--- src/rtl/mem_wb_stage.sv ---
`default_nettype none
// ============================================================================
// mem_wb_stage : combined MEM + MEM/WB stage with a req/ack data memory port
//                and a registered writeback triple for the register file.
// Optional     : define MEM_TIMEOUT_EN to abort stalled accesses (sticky err).
// Revision     : 1.0
// ============================================================================
module mem_wb_stage #(
  parameter logic [31:0] ADDR_BASE = 32'd1024,
  parameter int unsigned TIMEOUT   = 255
) (
  input  logic        clk,
  input  logic        rst,
  input  logic        exe_wb_en,
  input  logic        exe_mem_r_en,
  input  logic        exe_mem_w_en,
  input  logic [3:0]  exe_dest,
  input  logic [31:0] alu_result,
  input  logic [31:0] val_rm,
  output logic        mem_req,
  output logic        mem_we,
  output logic [31:0] mem_addr,
  output logic [31:0] mem_wdata,
  input  logic [31:0] mem_rdata,
  input  logic        mem_ack,
  output logic        freeze,
  output logic        wb_en,
  output logic [3:0]  wb_dest,
  output logic [31:0] wb_value,
  output logic        err
);

  typedef enum logic [1:0] {
    S_IDLE = 2'd0,
    S_BUSY = 2'd1,
    S_DONE = 2'd2
  } state_t;

  state_t      state_q, state_d;
  logic        mem_req_q, mem_req_d;
  logic        mem_we_q, mem_we_d;
  logic [31:0] mem_addr_q, mem_addr_d;
  logic [31:0] mem_wdata_q, mem_wdata_d;
  logic        wb_en_q, wb_en_d;
  logic [3:0]  wb_dest_q, wb_dest_d;
  logic [31:0] wb_value_q, wb_value_d;
  logic        hold_wb_en_q, hold_wb_en_d;
  logic [3:0]  hold_dest_q, hold_dest_d;
  logic [31:0] hold_rdata_q, hold_rdata_d;
  logic        w_op;

`ifdef MEM_TIMEOUT_EN
  localparam int unsigned CNT_W = ($clog2(TIMEOUT + 1) > 8) ? $clog2(TIMEOUT + 1) : 8;
  logic [CNT_W-1:0] cnt_q, cnt_d;
  logic             err_q, err_d;
  logic             w_timeout;

  // The Nth BUSY cycle without an ack is the last one allowed.
  assign w_timeout = (cnt_q == CNT_W'(TIMEOUT - 1));
  assign err       = err_q;
`else
  logic w_unused_timeout;
  assign w_unused_timeout = ^TIMEOUT;
  assign err              = 1'b0;
`endif

  assign w_op = exe_mem_r_en | exe_mem_w_en;

  always_comb begin
    state_d      = state_q;
    mem_req_d    = mem_req_q;
    mem_we_d     = mem_we_q;
    mem_addr_d   = mem_addr_q;
    mem_wdata_d  = mem_wdata_q;
    wb_en_d      = wb_en_q;
    wb_dest_d    = wb_dest_q;
    wb_value_d   = wb_value_q;
    hold_wb_en_d = hold_wb_en_q;
    hold_dest_d  = hold_dest_q;
    hold_rdata_d = hold_rdata_q;
`ifdef MEM_TIMEOUT_EN
    cnt_d        = cnt_q;
    err_d        = err_q;
`endif
    case (state_q)
      S_IDLE: begin
        if (w_op) begin
          state_d      = S_BUSY;
          mem_req_d    = 1'b1;
          mem_we_d     = exe_mem_w_en & ~exe_mem_r_en;
          mem_addr_d   = (alu_result - ADDR_BASE) >> 2;
          mem_wdata_d  = val_rm;
          hold_wb_en_d = exe_wb_en;
          hold_dest_d  = exe_dest;
          hold_rdata_d = 32'd0;
          wb_en_d      = 1'b0;
`ifdef MEM_TIMEOUT_EN
          cnt_d        = '0;
`endif
        end else begin
          wb_en_d    = exe_wb_en;
          wb_dest_d  = exe_dest;
          wb_value_d = alu_result;
        end
      end
      S_BUSY: begin
        wb_en_d = 1'b0;
        if (mem_ack) begin
          if (!mem_we_q) begin
            hold_rdata_d = mem_rdata;
          end
          mem_req_d = 1'b0;
          state_d   = S_DONE;
        end
`ifdef MEM_TIMEOUT_EN
        else if (w_timeout) begin
          mem_req_d    = 1'b0;
          state_d      = S_DONE;
          hold_wb_en_d = 1'b0;
          err_d        = 1'b1;
        end else begin
          cnt_d = cnt_q + CNT_W'(1);
        end
`endif
      end
      S_DONE: begin
        // The instruction retires here; the next one is examined back in IDLE.
        wb_en_d    = hold_wb_en_q & ~mem_we_q;
        wb_dest_d  = hold_dest_q;
        wb_value_d = mem_we_q ? 32'd0 : hold_rdata_q;
        state_d    = S_IDLE;
      end
      default: begin
        state_d = S_IDLE;
      end
    endcase
  end

  always_ff @(posedge clk or negedge rst) begin
    if (!rst) begin
      state_q      <= S_IDLE;
      mem_req_q    <= 1'b0;
      mem_we_q     <= 1'b0;
      mem_addr_q   <= 32'd0;
      mem_wdata_q  <= 32'd0;
      wb_en_q      <= 1'b0;
      wb_dest_q    <= 4'd0;
      wb_value_q   <= 32'd0;
      hold_wb_en_q <= 1'b0;
      hold_dest_q  <= 4'd0;
      hold_rdata_q <= 32'd0;
`ifdef MEM_TIMEOUT_EN
      cnt_q        <= '0;
      err_q        <= 1'b0;
`endif
    end else begin
      state_q      <= state_d;
      mem_req_q    <= mem_req_d;
      mem_we_q     <= mem_we_d;
      mem_addr_q   <= mem_addr_d;
      mem_wdata_q  <= mem_wdata_d;
      wb_en_q      <= wb_en_d;
      wb_dest_q    <= wb_dest_d;
      wb_value_q   <= wb_value_d;
      hold_wb_en_q <= hold_wb_en_d;
      hold_dest_q  <= hold_dest_d;
      hold_rdata_q <= hold_rdata_d;
`ifdef MEM_TIMEOUT_EN
      cnt_q        <= cnt_d;
      err_q        <= err_d;
`endif
    end
  end

  // Gated by reset so a reset mid-access releases the upstream pipeline at once.
  assign freeze    = rst & (((state_q == S_IDLE) & w_op) | (state_q == S_BUSY));
  assign mem_req   = mem_req_q;
  assign mem_we    = mem_we_q;
  assign mem_addr  = mem_addr_q;
  assign mem_wdata = mem_wdata_q;
  assign wb_en     = wb_en_q;
  assign wb_dest   = wb_dest_q;
  assign wb_value  = wb_value_q;

endmodule
`default_nettype wire

--- config.mk ---
export PLATFORM = asap7
export DESIGN_NAME = mem_wb_stage
export DESIGN_NICKNAME = d
export VERILOG_FILES = /design/src/rtl/mem_wb_stage.sv
export SDC_FILE = /design/constraint.sdc
export NUM_CORES = 1
export LEC_CHECK = 0
export BUFFER_PORTS_ARGS = -buffer_cell BUFx2_ASAP7_75t_R
export CELL_PAD_IN_SITES_DETAIL_PLACEMENT = 1
export CELL_PAD_IN_SITES_GLOBAL_PLACEMENT = 2
export CORE_ASPECT_RATIO = 1.5
export CORE_MARGIN = 3
export CORE_UTILIZATION = 38
export CORNER = BC
export DETAILED_ROUTE_END_ITERATION = 6
export PLACE_DENSITY_LB_ADDON = 0.1
export SLEW_MARGIN = 20
export SYNTH_ARGS = -nofsm -noshare
export SYNTH_HDL_FRONTEND = slang
export SYNTH_SLANG_ARGS = --single-unit
--- constraint.sdc ---
# times in ps, capacitances in fF
create_clock -name clk -period 320 [get_ports clk]
set_input_delay 64 -clock clk [delete_from_list [all_inputs] [get_ports clk]]
set_output_delay 64 -clock clk [all_outputs]
set_load 2 [all_outputs]
--- asap7_excerpts/config.mk ---
# Some lines of asap7/config.mk
# A value set with ?= is a default, which the design's own settings replace.
export DONT_USE_CELLS          = *x1p*_ASAP7* *xp*_ASAP7*
export DONT_USE_CELLS          += SDF* ICG*
export MIN_ROUTING_LAYER       ?= M2
export MIN_CLK_ROUTING_LAYER   ?= M4
export MAX_ROUTING_LAYER       ?= M7
--- asap7_excerpts/tech.lef ---
# Some lines of asap7/lef/asap7_tech_1x_201209.lef
LAYER M1
  TYPE ROUTING ;
  DIRECTION VERTICAL ;
  PITCH 0.036 ;
  WIDTH 0.018 ;
END M1
LAYER M2
  TYPE ROUTING ;
  DIRECTION HORIZONTAL ;
  WIDTH 0.018 ;
  PITCH 0.045 0.036 ;
END M2
LAYER M3
  TYPE ROUTING ;
  DIRECTION VERTICAL ;
  PITCH 0.036 ;
  WIDTH 0.018 ;
END M3
LAYER M4
  TYPE ROUTING ;
  DIRECTION HORIZONTAL ;
  PITCH 0.048 ;
  WIDTH 0.024 ;
END M4
LAYER M5
  TYPE ROUTING ;
  DIRECTION VERTICAL ;
  PITCH 0.048 ;
  WIDTH 0.024 ;
END M5
LAYER M6
  TYPE ROUTING ;
  DIRECTION HORIZONTAL ;
  PITCH 0.064 ;
  WIDTH 0.032 ;
END M6
LAYER M7
  TYPE ROUTING ;
  DIRECTION VERTICAL ;
  PITCH 0.064 ;
  WIDTH 0.032 ;
  TYPE ROUTING ;
  DIRECTION VERTICAL ;
END M7
# Some lines of asap7/lef/asap7sc7p5t_28_R_1x_220121a.lef
SITE asap7sc7p5t
  CLASS CORE ;
  SIZE 0.054 BY 0.270 ;
END asap7sc7p5t
--- asap7_excerpts/setRC.tcl ---
# Some lines of asap7/setRC.tcl
# kohm/um and fF/um, for estimates until the routed wires are extracted.
set_layer_rc -layer M2 -resistance 4.62311E-02 -capacitance 1.84542E-01
set_layer_rc -layer M3 -resistance 3.63251E-02 -capacitance 1.53955E-01
set_layer_rc -layer M4 -resistance 2.03083E-02 -capacitance 1.89434E-01
set_layer_rc -layer M5 -resistance 1.93005E-02 -capacitance 1.71593E-01
set_layer_rc -layer M6 -resistance 1.18619E-02 -capacitance 1.76146E-01
set_layer_rc -layer M7 -resistance 1.25311E-02 -capacitance 1.47030E-01
set_wire_rc -signal -resistance 3.23151E-02 -capacitance 1.73323E-01
set_wire_rc -clock -resistance 5.13971E-02 -capacitance 1.44549E-01
--- asap7_excerpts/cells.lib ---
/* An excerpt, not the whole library; the values are those that the flow read. It holds, for a
   selection of cell families, the type with the most instances after synthesis of run 1. It also
   covers part of the worst setup path after layout of run 1. Some of that path's arcs have their
   delay table, with only the index points near the path's slews and loads. The other tables are
   samples, cut to their first index points. Units and nominal conditions, the same in each file,
   are given once. Other cells, attributes and tables are omitted. */
/* asap7/lib/NLDM/asap7sc7p5t_AO_RVT_FF_nldm_211120.lib.gz */
library (asap7sc7p5t_AO_RVT_FF_nldm_211120) {
  delay_model : table_lookup;
  capacitive_load_unit (1,ff);
  leakage_power_unit : "1pW";
  time_unit : "1ps";
  voltage_unit : "1V";
  nom_temperature : 0;
  nom_voltage : 0.77;
  operating_conditions (PVT_0P77V_0C) {
    process : 1;
    temperature : 0;
    voltage : 0.77;
  }
  cell (AO21x1_ASAP7_75t_R) {
    area : 0.08748;
    leakage_power () {
      value : 82.0151;
    }
    pin (Y) {
      direction : output;
      function : "(A1 * A2) + (B)";
      max_capacitance : 46.08;
    }
    pin (A1) {
      direction : input;
      capacitance : 0.620008;
      rise_capacitance : 0.620008;
      fall_capacitance : 0.611597;
    }
    pin (A2) {
      direction : input;
      capacitance : 0.634173;
      rise_capacitance : 0.634173;
      fall_capacitance : 0.634001;
    }
    pin (B) {
      direction : input;
      capacitance : 0.634463;
      rise_capacitance : 0.626818;
      fall_capacitance : 0.634463;
    }
  }
}
/* asap7/lib/NLDM/asap7sc7p5t_INVBUF_RVT_FF_nldm_220122.lib.gz */
library (asap7sc7p5t_INVBUF_RVT_FF_nldm_211120) {
  lu_table_template (delay_template_7x7_x1) {
    variable_1 : input_net_transition;
    variable_2 : total_output_net_capacitance;
  }
  cell (BUFx2_ASAP7_75t_R) {
    area : 0.0729;
    leakage_power () {
      value : 86.9786;
    }
    pin (Y) {
      direction : output;
      function : "A";
      max_capacitance : 92.16;
      timing () {
        related_pin : "A";
        timing_sense : positive_unate;
        timing_type : combinational;
        cell_fall (delay_template_7x7_x1) {
          index_1 ("5, 10");
          index_2 ("1.44, 2.88, 5.76");
          values ( \
            "13.3951, 15.6055, 19.421", \
            "15.033, 17.2451, 21.0313" \
          );
        }
      }
    }
    pin (A) {
      direction : input;
      capacitance : 0.577042;
      rise_capacitance : 0.577042;
      fall_capacitance : 0.576706;
    }
  }
  cell (INVx1_ASAP7_75t_R) {
    area : 0.04374;
    leakage_power () {
      value : 32.6162;
    }
    pin (Y) {
      direction : output;
      function : "!A";
      max_capacitance : 46.08;
    }
    pin (A) {
      direction : input;
      capacitance : 0.683716;
      rise_capacitance : 0.683678;
      fall_capacitance : 0.683716;
    }
  }
  cell (INVx2_ASAP7_75t_R) {
    area : 0.05832;
    pin (Y) {
      direction : output;
      function : "!A";
      max_capacitance : 92.16;
      timing () {
        related_pin : "A";
        timing_sense : negative_unate;
        timing_type : combinational;
        cell_fall (delay_template_7x7_x1) {
          index_1 ("40, 80");
          index_2 ("2.88, 5.76");
          values ( \
            "12.6278, 18.3764", \
            "15.9492, 23.5895" \
          );
        }
      }
    }
    pin (A) {
      direction : input;
      capacitance : 1.32045;
      rise_capacitance : 1.31949;
      fall_capacitance : 1.32045;
    }
  }
}
/* asap7/lib/NLDM/asap7sc7p5t_OA_RVT_FF_nldm_211120.lib.gz */
library (asap7sc7p5t_OA_RVT_FF_nldm_211120) {
  lu_table_template (delay_template_7x7_x1) {
    variable_1 : input_net_transition;
    variable_2 : total_output_net_capacitance;
  }
  cell (OA21x2_ASAP7_75t_R) {
    area : 0.10206;
    pin (Y) {
      direction : output;
      function : "(A1 * B) + (A2 * B)";
      max_capacitance : 92.16;
      timing () {
        related_pin : "A1";
        timing_sense : positive_unate;
        timing_type : combinational;
        cell_fall (delay_template_7x7_x1) {
          index_1 ("10, 20");
          index_2 ("1.44, 2.88, 5.76");
          values ( \
            "18.0556, 20.5361, 24.6566", \
            "20.2547, 22.7275, 26.8179" \
          );
        }
      }
    }
    pin (A1) {
      direction : input;
      capacitance : 0.618357;
      rise_capacitance : 0.61012;
      fall_capacitance : 0.618357;
    }
    pin (A2) {
      direction : input;
      capacitance : 0.64849;
      rise_capacitance : 0.64849;
      fall_capacitance : 0.648421;
    }
    pin (B) {
      direction : input;
      capacitance : 0.636321;
      rise_capacitance : 0.636321;
      fall_capacitance : 0.629252;
    }
  }
}
/* asap7/lib/NLDM/asap7sc7p5t_SEQ_RVT_FF_nldm_220123.lib */
library (asap7sc7p5t_SEQ_RVT_FF_nldm_220123) {
  lu_table_template (delay_template_7x7) {
    variable_1 : input_net_transition;
    variable_2 : total_output_net_capacitance;
  }
  power_lut_template (passive_power_template_7x1) {
    variable_1 : input_transition_time;
  }
  cell (DFFASRHQNx1_ASAP7_75t_R) {
    area : 0.37908;
    leakage_power () {
      value : 190.671;
    }
    pin (QN) {
      direction : output;
      function : "IQN";
      max_capacitance : 46.08;
      timing () {
        related_pin : "CLK";
        timing_sense : non_unate;
        timing_type : rising_edge;
        cell_rise (delay_template_7x7) {
          index_1 ("10, 20");
          index_2 ("5.76, 11.52");
          values ( \
            "57.5094, 74.0094", \
            "60.2201, 76.7139" \
          );
        }
      }
    }
    pin (CLK) {
      direction : input;
      capacitance : 0.503152;
      rise_capacitance : 0.503152;
      fall_capacitance : 0.502958;
      internal_power () {
        when : "(!D * !RESETN * !SETN * !QN)";
        rise_power (passive_power_template_7x1) {
          index_1 ("5, 10");
          values ( \
            "0.3345, 0.32966" \
          );
        }
      }
    }
    pin (D) {
      direction : input;
      capacitance : 0.623429;
      rise_capacitance : 0.623429;
      fall_capacitance : 0.620511;
    }
    pin (RESETN) {
      direction : input;
      capacitance : 0.802909;
      rise_capacitance : 0.802909;
      fall_capacitance : 0.800303;
    }
    pin (SETN) {
      direction : input;
      capacitance : 1.16446;
      rise_capacitance : 1.16211;
      fall_capacitance : 1.16446;
    }
    ff (IQN,IQNN) {
      clear : "!SETN";
      clocked_on : "CLK";
      next_state : "!D";
      preset : "!RESETN";
    }
  }
}
# [Yosys cells after proc, flatten, opt, wreduce, memory -nomap -nowiden]
# Index checks and enable logic that the tools add are counted.
[classes] n_reduce_logical=9 n_mux=17 n_div=0 shifts=0 eq_ne=6 n_mul=0 n_bitwise=8 addsub=1 magnitude_cmp=0
[op_table] operator="$mux 32" n=5
[op_table] operator="$pmux 32 s2" n=2
[op_table] operator="$sub 32x11->32 const B" n=1
[op_table] operator="$ne 2x2->1 const B" n=4
[op_table] operator="$pmux 4 s2" n=1
[op_table] operator="$reduce_and 2->1" n=3
[op_table] operator="$and 1x1->1" n=4
[op_table] operator="$mux 2" n=2
[op_table] operator="$mux 4" n=1
[op_table] operator="$pmux 2 s2" n=1
[op_table] operator="$reduce_and 4->1" n=1
[op_table] operator="$reduce_bool 2->1" n=2
[op_table] operator="$mux 1" n=3
[op_table] operator="$pmux 1 s3" n=1
[op_table] operator="$reduce_and 3->1" n=1
[op_table] operator="$reduce_bool 3->1" n=1
[op_table] operator="$eq 2x1->1 const B" n=1
[op_table] operator="$eq 2x2->1 const B" n=1
[op_table] operator="$logic_not 2->1" n=1
[op_table] operator="$not 1->1" n=2
[op_table] operator="$or 1x1->1" n=2
[op_table] operator="$pmux 1 s2" n=1
[word_totals] input_bits=106 romBits=0 ff_bits=140 memories=0 elab_cells=52 latch_bits=0 ram_bits=0 out_inout_bits=105

# [Logic depth before layout (Yosys ltp)]
# Gate-level depths: netlist of run 1.
[depth] ltp_word=4 ltp_mapped=8 mapped_depth_nobuf=4

# [Worst setup path before layout of run 1]
# OpenSTA, ideal clock, no wires.
[synth_timing] path_type="input-to-output" start="in exe_mem_r_en" end="out freeze" path_slack_ps=90.5 arrival_time_ps=165.5 t_required_ps=256.0 stages=5 cell_sequence="OA211x2 BUFx3 BUFx3 BUFx2 OA21x2"
[synth_between] elab_chain_len=4
[synth_lines] element="from (decl)" line_no="15" rtl="input logic exe_mem_r_en,"
[synth_lines] element="$or 1x1->1" line_no="67" rtl="assign w_op = exe_mem_r_en | exe_mem_w_en;"
[synth_lines] element="$and 1x1->1" line_no="176" rtl="assign freeze = rst & (((state_q == S_IDLE) & w_op) | (state_q == S_BUSY));"
[synth_lines] element="$or 1x1->1" line_no="176"
[synth_lines] element="$and 1x1->1" line_no="176"
[synth_lines] element="to (decl)" line_no="26" rtl="output logic freeze,"
# No other way between the ends.

# [Worst setup path after layout of run 1]
[layout_timing] start="reg state_q[0]" end="out freeze"
[layout_between] elab_chain_len=4 elab_cells_between_ends=5 classes_between="eq/ne: 1; bitwise: 3; reduce/logical: 1"
[layout_lines] element="from (decl)" line_no="39" rtl="state_t state_q, state_d;"
[layout_lines] element="from (signal assigned)" line_no="157" rtl="state_q <= state_d;"
[layout_lines] element="$logic_not 2->1" line_no="176"
[layout_lines] element="$and 1x1->1" line_no="176"
[layout_lines] element="$or 1x1->1 (*)" line_no="176"
[layout_lines] element="$and 1x1->1 (*)" line_no="176"
# Every way passes the cells marked *; elsewhere a longest branch is shown, timed or not.

# [Use of the excerpt's cells after synthesis of run 1]
[synth_cell_usage] cell_type="INVx1" n=175 total_area_um2=7.654
[synth_cell_usage] cell_type="DFFASRHQNx1" n=140 total_area_um2=53.071
[synth_cell_usage] cell_type="AO21x1" n=81 total_area_um2=7.086
[synth_cell_usage] cell_type="BUFx2" n=49 total_area_um2=3.572
[synth_cell_usage] cell_type="OA21x2" n=9 total_area_um2=0.919
[synth_cell_usage] cell_type="types not in the excerpt (29)" n=305 total_area_um2=32.951
[synth_cell_usage] cell_type="all cells" n=759 total_area_um2=105.253

# [Slew, load and delay along the final worst setup path of run 1]
# Extracted parasitics: loads include the wires, and delays are computed at the effective capacitance, not at the whole load.
[layout_path_start] path_type="reg-to-output" launch_clk_at_ps=64.1
[layout_path_arcs] cell_type="DFFASRHQNx1" pins="CLK -> QN" edges="rise -> rise" wire_delay_in_ps=0.0 in_slew_ps=11.3 fanout=7 load_cap_fF=6.34 cell_delay_ps=59.1 t_out_ps=123.2
[layout_path_arcs] cell_type="INVx2" pins="A -> Y" edges="rise -> fall" wire_delay_in_ps=0.7 in_slew_ps=48.4 fanout=6 load_cap_fF=5.59 cell_delay_ps=18.9 t_out_ps=142.8
[layout_path_arcs] cell_type="BUFx3" pins="A -> Y" edges="fall -> fall" wire_delay_in_ps=0.4 in_slew_ps=24.9 fanout=27 load_cap_fF=21.51 cell_delay_ps=32.3 t_out_ps=175.5
[layout_path_arcs] cell_type="AND2x2" pins="A -> Y" edges="fall -> fall" wire_delay_in_ps=5.5 in_slew_ps=46.0 fanout=2 load_cap_fF=1.90 cell_delay_ps=26.9 t_out_ps=207.9
[layout_path_arcs] cell_type="OA21x2" pins="A1 -> Y" edges="fall -> fall" wire_delay_in_ps=0.1 in_slew_ps=10.1 fanout=1 load_cap_fF=0.80 cell_delay_ps=17.0 t_out_ps=225.0
[layout_path_arcs] cell_type="BUFx2" pins="A -> Y" edges="fall -> fall" wire_delay_in_ps=0.1 in_slew_ps=7.7 fanout=1 load_cap_fF=2.89 cell_delay_ps=16.3 t_out_ps=241.3
[layout_path_end] arrival_time_ps=241.9 t_required_ps=256.0 path_slack_ps=14.1

==> results of run 1 <==
-- per-layer routing --
layer	up-vias	global-route usage
M4	108	0.0486
M2	4409	0.155
M1	3015	-
M5	2	0.0293
M6	0	0
M7	-	0
M3	440	0.123
-- metrics by stage --
stage | area, um^2 | cells | hold slack (ps) | setup WS [ps] | power [uW]
finish | 133 | 1236 | 14.9 | 14.1 | 3750
detailed placement | 127 | 1204 | 38.8 | 61.6 | 3100
global placement | 127 | 1204 | 38.3 | 64.7 | 3090
floorplan | 111 | 900 | 37.1 | 90.5 | 2650
CTS | 133 | 1235 | 1.18 | 14.7 | 3800
global route | 133 | 1236 | 9.87 | 2.58 | 3920
-- worst paths after layout --
check / start / endpoint / slack (ps) / depth (start not counted)
max: state_q[0] / freeze / 14 / 5
min: exe_dest[1] / hold_dest_q[1] / 15 / 2
max reg2reg: state_q[0] / mem_addr[14] / 60 / 4
min reg2reg: mem_addr[21] / mem_addr[21] / 39 / 1
max in group asynchronous: rst / mem_addr[5] / 210 / 4
min in group asynchronous: rst / mem_wdata[20] / 16 / 3
-- flip-flops by register name, indices dropped and copies added, names as in the netlist, 2 cells and up --
register      flops
wb_dest           4
state_q           2
mem_wdata        32
hold_dest_q       4
hold_rdata_q     32
mem_addr         30
wb_value         32
-- cells by family after synthesis --
| kind of cell | Yosys count | synth area share |
|---|---|---|
| compound gates | 194 | 0.199 |
| simple gates | 177 | 0.167 |
| other cells | 2 | 0.000831 |
| xor+xnor | 6 | 0.00914 |
| buf+inv | 240 | 0.121 |
| flops | 140 | 0.504 |
-- where the power goes --
group / switching (uW) / internal [uW]
registers: 189 / 1150
clock network: 258 / 437
logic: 955 / 755
-- final cells by class --
cell class	count	area (um^2)	area share
clock buffers	26	5.02	0.0378
flip-flops and latches	140	53.1	0.400
well taps	148	4.32	0.0325
repair buffers	223	16.8	0.126
tie cells	143	6.25	0.0471
inverters	175	7.67	0.0577
clock inverters	4	0.292	0.00220
multi-input cells	377	39.4	0.297
-- cell usage in the layout, fill, tap and decap left out, types with 2 or more instances in the layout --
cell type / count
OR4x1: 37
OA31x2: 4
TIELOx1: 3
BUFx10: 16
OA21x2: 9
AND2x2: 44
NOR3x1: 3
BUFx8: 5
AND5x1: 34
OR3x1: 10
NOR2x1: 12
BUFx12: 3
OR2x2: 10
AND3x1: 8
TIEHIx1: 140
BUFx6f: 5
OR3x2: 3
XNOR2x2: 6
BUFx3: 10
DFFASRHQNx1: 140
AO21x1: 81
INVx1: 174
BUFx2: 209
OA211x2: 45
NAND2x1: 6
AOI21x1: 42
OAI21x1: 5
INVx3: 4
AOI22x1: 2
AND4x1: 3
AOI211x1: 2
OR5x1: 5
==> run summary, run 1 <==
Die X - 19.6 um
Max-slew headroom - 0.403
TritonCTS Buffers - 17
RSZ-0062 raised after global routing - no
Post-DRT Antenna Nets - 0
CTS H-Tree Depth - 4
Initial Utilization - 0.389
Post-cts gate resize count - 0
Most common cell in the netlist - INVx1
Final setup fails - 0
Post-Route Setup TNS - 0 ps
Vias - 7974
Fin. Hold Viols - 0
Sequential area share after synthesis - 0.504
Final net count - 1183
Die area - 517 um^2
Total grt overflow - 0
Largest area contributor in the netlist - DFFASRHQNx1
First-pass GRT wire length - 4590 um
Mapped Cells - 759
Mapped cell area - 105 um^2
Crit-path cells - INVx2, BUFx3, AND2x2, OA21x2, BUFx2
Ys async rst share - 1.00
Fin util - 0.490
Outcome - complete, no violations
Share of the synthesized area in the top cell type - 0.504
DR DRC count - 0
Hold buffers post-CTS - 1
CP Data Required Time - 256 ps
Yosys Warn Count - 1
Final slew viol count - 0
Area contributors post-synth - DFFASRHQNx1 50%, INVx1 7.3%, AO21x1 6.7%, OA211x2 5.0%, AOI21x1 4.7%
CP max stage delay - 59 ps
Highest clock rate - 3270 MHz
Fin crit period - 306 ps
Buffers on Ports - 207
Fin Clk Skew - 5.23 ps
Drt first pass iters - 4
CTS tree - done
Site Rows - 74
CP Class - reg -> out
Clock latency on the worst-skew pair - 64 ps
M3 WL - 1260 um
Core ar. - 271 um^2
Worst path slowest cell - DFFASRHQNx1
CP Max Fanout - 27
Routed len/inst - 2.49 um
Nature of the critical path startpoint - flop
GP Congestion - 0.534
Worst setup EP type - output port
Root buffer cell - BUFx4
M4 routed WL - 432 um
Leakage - 0.0609 uW
Critical path arrival - 242 ps
Vias in the first global route - 7589
DRT iter0 DRCs - 216
Main synth FF type - DFFASRHQNx1
DRT M2 WL - 1220 um
Mean Syn Cell Area - 0.139 um^2
Setup Buffers After CTS - 0
Die height - 26.4 um
Layout overhead on the synthesized area - 26.2%
Clk pin slew, worst setup/hold paths - 11 ps
Synth unique cells - 34
DP HPWL - 2360 um
Largest net degree at the start of global routing - 88
HP Class - in -> reg
Total wire length - 3080 um
Max-Cap Viols - 0
Post-synth top cells - 175 x INVx1, 140 x DFFASRHQNx1, 81 x AO21x1
DR vias/cell - 6.45
Share of cells above drive strength 1 - 0.347
Power Dens Cells - 28200 nW/um^2
Clock sinks - 140
Worst Tran Pin Value - 191 ps
Ant diodes - 0
Maximum VDD drop - 5470 uV
Clock Tree Buf Depth - 2
Top Family by Delay on Critical Path - buffers and inverters
Global-route usage over all layers - 0.0716
# IOs - 211
Period Utilization, post-route - 0.956
Fill count - 1928
CP bufs+invs - 3
Post-synthesis sequential element count - 140
No activity file was read; power rests on OpenSTA's default activity.
==> run 2, diff against run 1 <==
- CORE_MARGIN: 3 -> 1
==> run summary, run 2 (synthesis gave the netlist of run 1 again) <==
Outcome - complete, no violations
DP HPWL - 1960 um (-17%)
Clock Tree Buf Depth - 2 (unchanged)
Final WS setup - 26.5 ps (+12.3 ps)
Largest net degree at the start of global routing - 77 (-13%)
Final setup fails - 0 (unchanged)
Power Dens Cells - 28500 nW/um^2 (+0.94%)
Highest clock rate - 3410 MHz (+4.2%)
Die height - 22.4 um (-15%)
M4 routed WL - 197 um (-54%)
Fin Clk Skew - 3.69 ps (-1.53 ps)
Die area - 349 um^2 (-32%)
Layout overhead on the synthesized area - 26.7%
Leakage - 0.0615 uW (+0.93%)
Post-cts gate resize count - 0 (unchanged)
First-pass GRT wire length - 4180 um (-9.0%)
Max-slew headroom - 0.330 (-0.0733)
Fin crit period - 294 ps (-12.3 ps)
Total wire length - 2640 um (-14%)
Clk pin slew, worst setup/hold paths - 12 ps (about the same)
Vias in the first global route - 7766 (+2.3%)
Maximum VDD drop - 6950 uV (+27%)
Nature of the critical path startpoint - flop
Buffers on Ports - 207 (unchanged)
DR DRC count - 0 (unchanged)
Final slew viol count - 0 (unchanged)
Total grt overflow - 0 (unchanged)
Period Utilization, post-route - 0.917 (-0.0385)
GP Congestion - 0.536 (+0.45%)
Reg2reg path depth - 4 (unchanged)
Fin. Hold Viols - 0 (unchanged)
Hold buffers post-CTS - 1 (unchanged)
DR vias/cell - 6.40 (-0.83%)
Initial Utilization - 0.383 (-0.00518)
CTS tree - done
Max-Cap Viols - 0 (unchanged)
CTS H-Tree Depth - 4 (unchanged)
Die X - 15.6 um (-20%)
Fill count - 1959 (+1.6%)
CP Max Fanout - 16 (-41%)
CP Class - reg -> out
Share of cells above drive strength 1 - 0.348 (+0.000599)
DRT M2 WL - 1040 um (-15%)
Commonest non-fill, non-tap cell in the layout - BUFx2
M3 WL - 1280 um (+1.5%)
Global-route usage over all layers - 0.0942 (+0.0226)
Core ar. - 274 um^2 (+1.4%)
Post-Route Setup TNS - 0 ps (unchanged)
DRT iter0 DRCs - 167 (-23%)
Worst setup EP type - output port
TritonCTS Buffers - 17 (unchanged)
RSZ-0062 raised after global routing - no
Pre-CTS setup slack - 53.9 ps (-7.67 ps)
CP Data Required Time - 256 ps (about the same)
Vias - 7927 (-0.59%)
Worst Tran Pin Value - 214 ps (+23.5 ps)
Site Rows - 75 (+1.4%)
Setup Buffers After CTS - 0 (unchanged)
# IOs - 211 (unchanged)
Drt first pass iters - 4 (unchanged)
Root buffer cell - BUFx4
Post-DRT Antenna Nets - 0 (unchanged)
Critical path arrival - 230 ps (-12 ps)
Clock latency on the worst-skew pair - 63 ps (about the same)
Clock sinks - 140 (unchanged)
Final net count - 1182 (-0.085%)
Highest-count cells in the layout ignoring fill and taps - 211 x BUFx2, 174 x INVx1, 140 x DFFASRHQNx1, 140 x TIEHIx1, 81 x AO21x1
Ant diodes - 0 (unchanged)
Routed len/inst - 2.13 um (-14%)
HP Class - in -> async
[run 2: cell types whose count changed in the layout (fill, tap and decap cells not counted)]
cell,change
BUFx2,+2
BUFx12,+4
INVx3,-4
BUFx8,-2
INVx4,+1
[run 2: power by group]
group / leakage (uW) / switching, uW / internal [uW] / total (uW)
sequential: 0.0162 / 192 / 1150 / 1340
clock: 0.00550 / 260 / 500 / 760
combinational: 0.0398 / 939 / 755 / 1690
[run 2: worst paths after layout]
kind	startpoint	endpoint	slack, ps
max	state_q[0]	freeze	26
min	rst	mem_wdata[13]	10
max reg2reg	state_q[0]	mem_addr[14]	48
min reg2reg	mem_addr[21]	mem_addr[21]	39
max in group asynchronous	rst	hold_rdata_q[7]	205
min in group clk	exe_dest[2]	hold_dest_q[2]	15
[run 2: per-layer routing]
| metal | up-vias | part of all wire | track usage |
|---|---|---|---|
| M7 | - | 0 | 0 |
| M6 | 0 | 0 | 0 |
| M5 | 0 | 0.048 | 0.0378 |
| M4 | 120 | 0.075 | 0.0260 |
| M3 | 406 | 0.48 | 0.188 |
| M2 | 4386 | 0.39 | 0.211 |
| M1 | 3015 | - | - |
[run 2: area by class of cell]
cell class / instances / area, um^2 / share of cell area
clock inverters: 1 / 0.0875 / 0.000656
repair buffers: 222 / 16.7 / 0.125
multi-input cells: 377 / 39.4 / 0.296
tie cells: 143 / 6.25 / 0.0469
inverters: 175 / 7.67 / 0.0575
clock buffers: 31 / 5.82 / 0.0436
well taps: 150 / 4.37 / 0.0328
flip-flops and latches: 140 / 53.1 / 0.398
[run 2: per-stage QoR]
step | hold WS (ps) | instance area [um^2] | util | cells | power (uW)
2_1_floorplan | 37.1 | 111 | - | 900 | 2650
3_3_place_gp | 38.3 | 127 | 0.464 | 1206 | 3050
3_5_place_dp | 39.1 | 127 | 0.464 | 1206 | 3070
4_1_cts | 7.13 | 133 | 0.486 | 1239 | 3830
5_1_grt | 6.25 | 133 | 0.486 | 1239 | 3950
6_report | 9.82 | 133 | 0.486 | 1239 | 3800
[run 2: worst max-delay path, cell delays in order (launching register included)]
cell	delay (ps)
DFFASRHQNx1	60
OA211x2	59
OA21x2	27
BUFx2	15
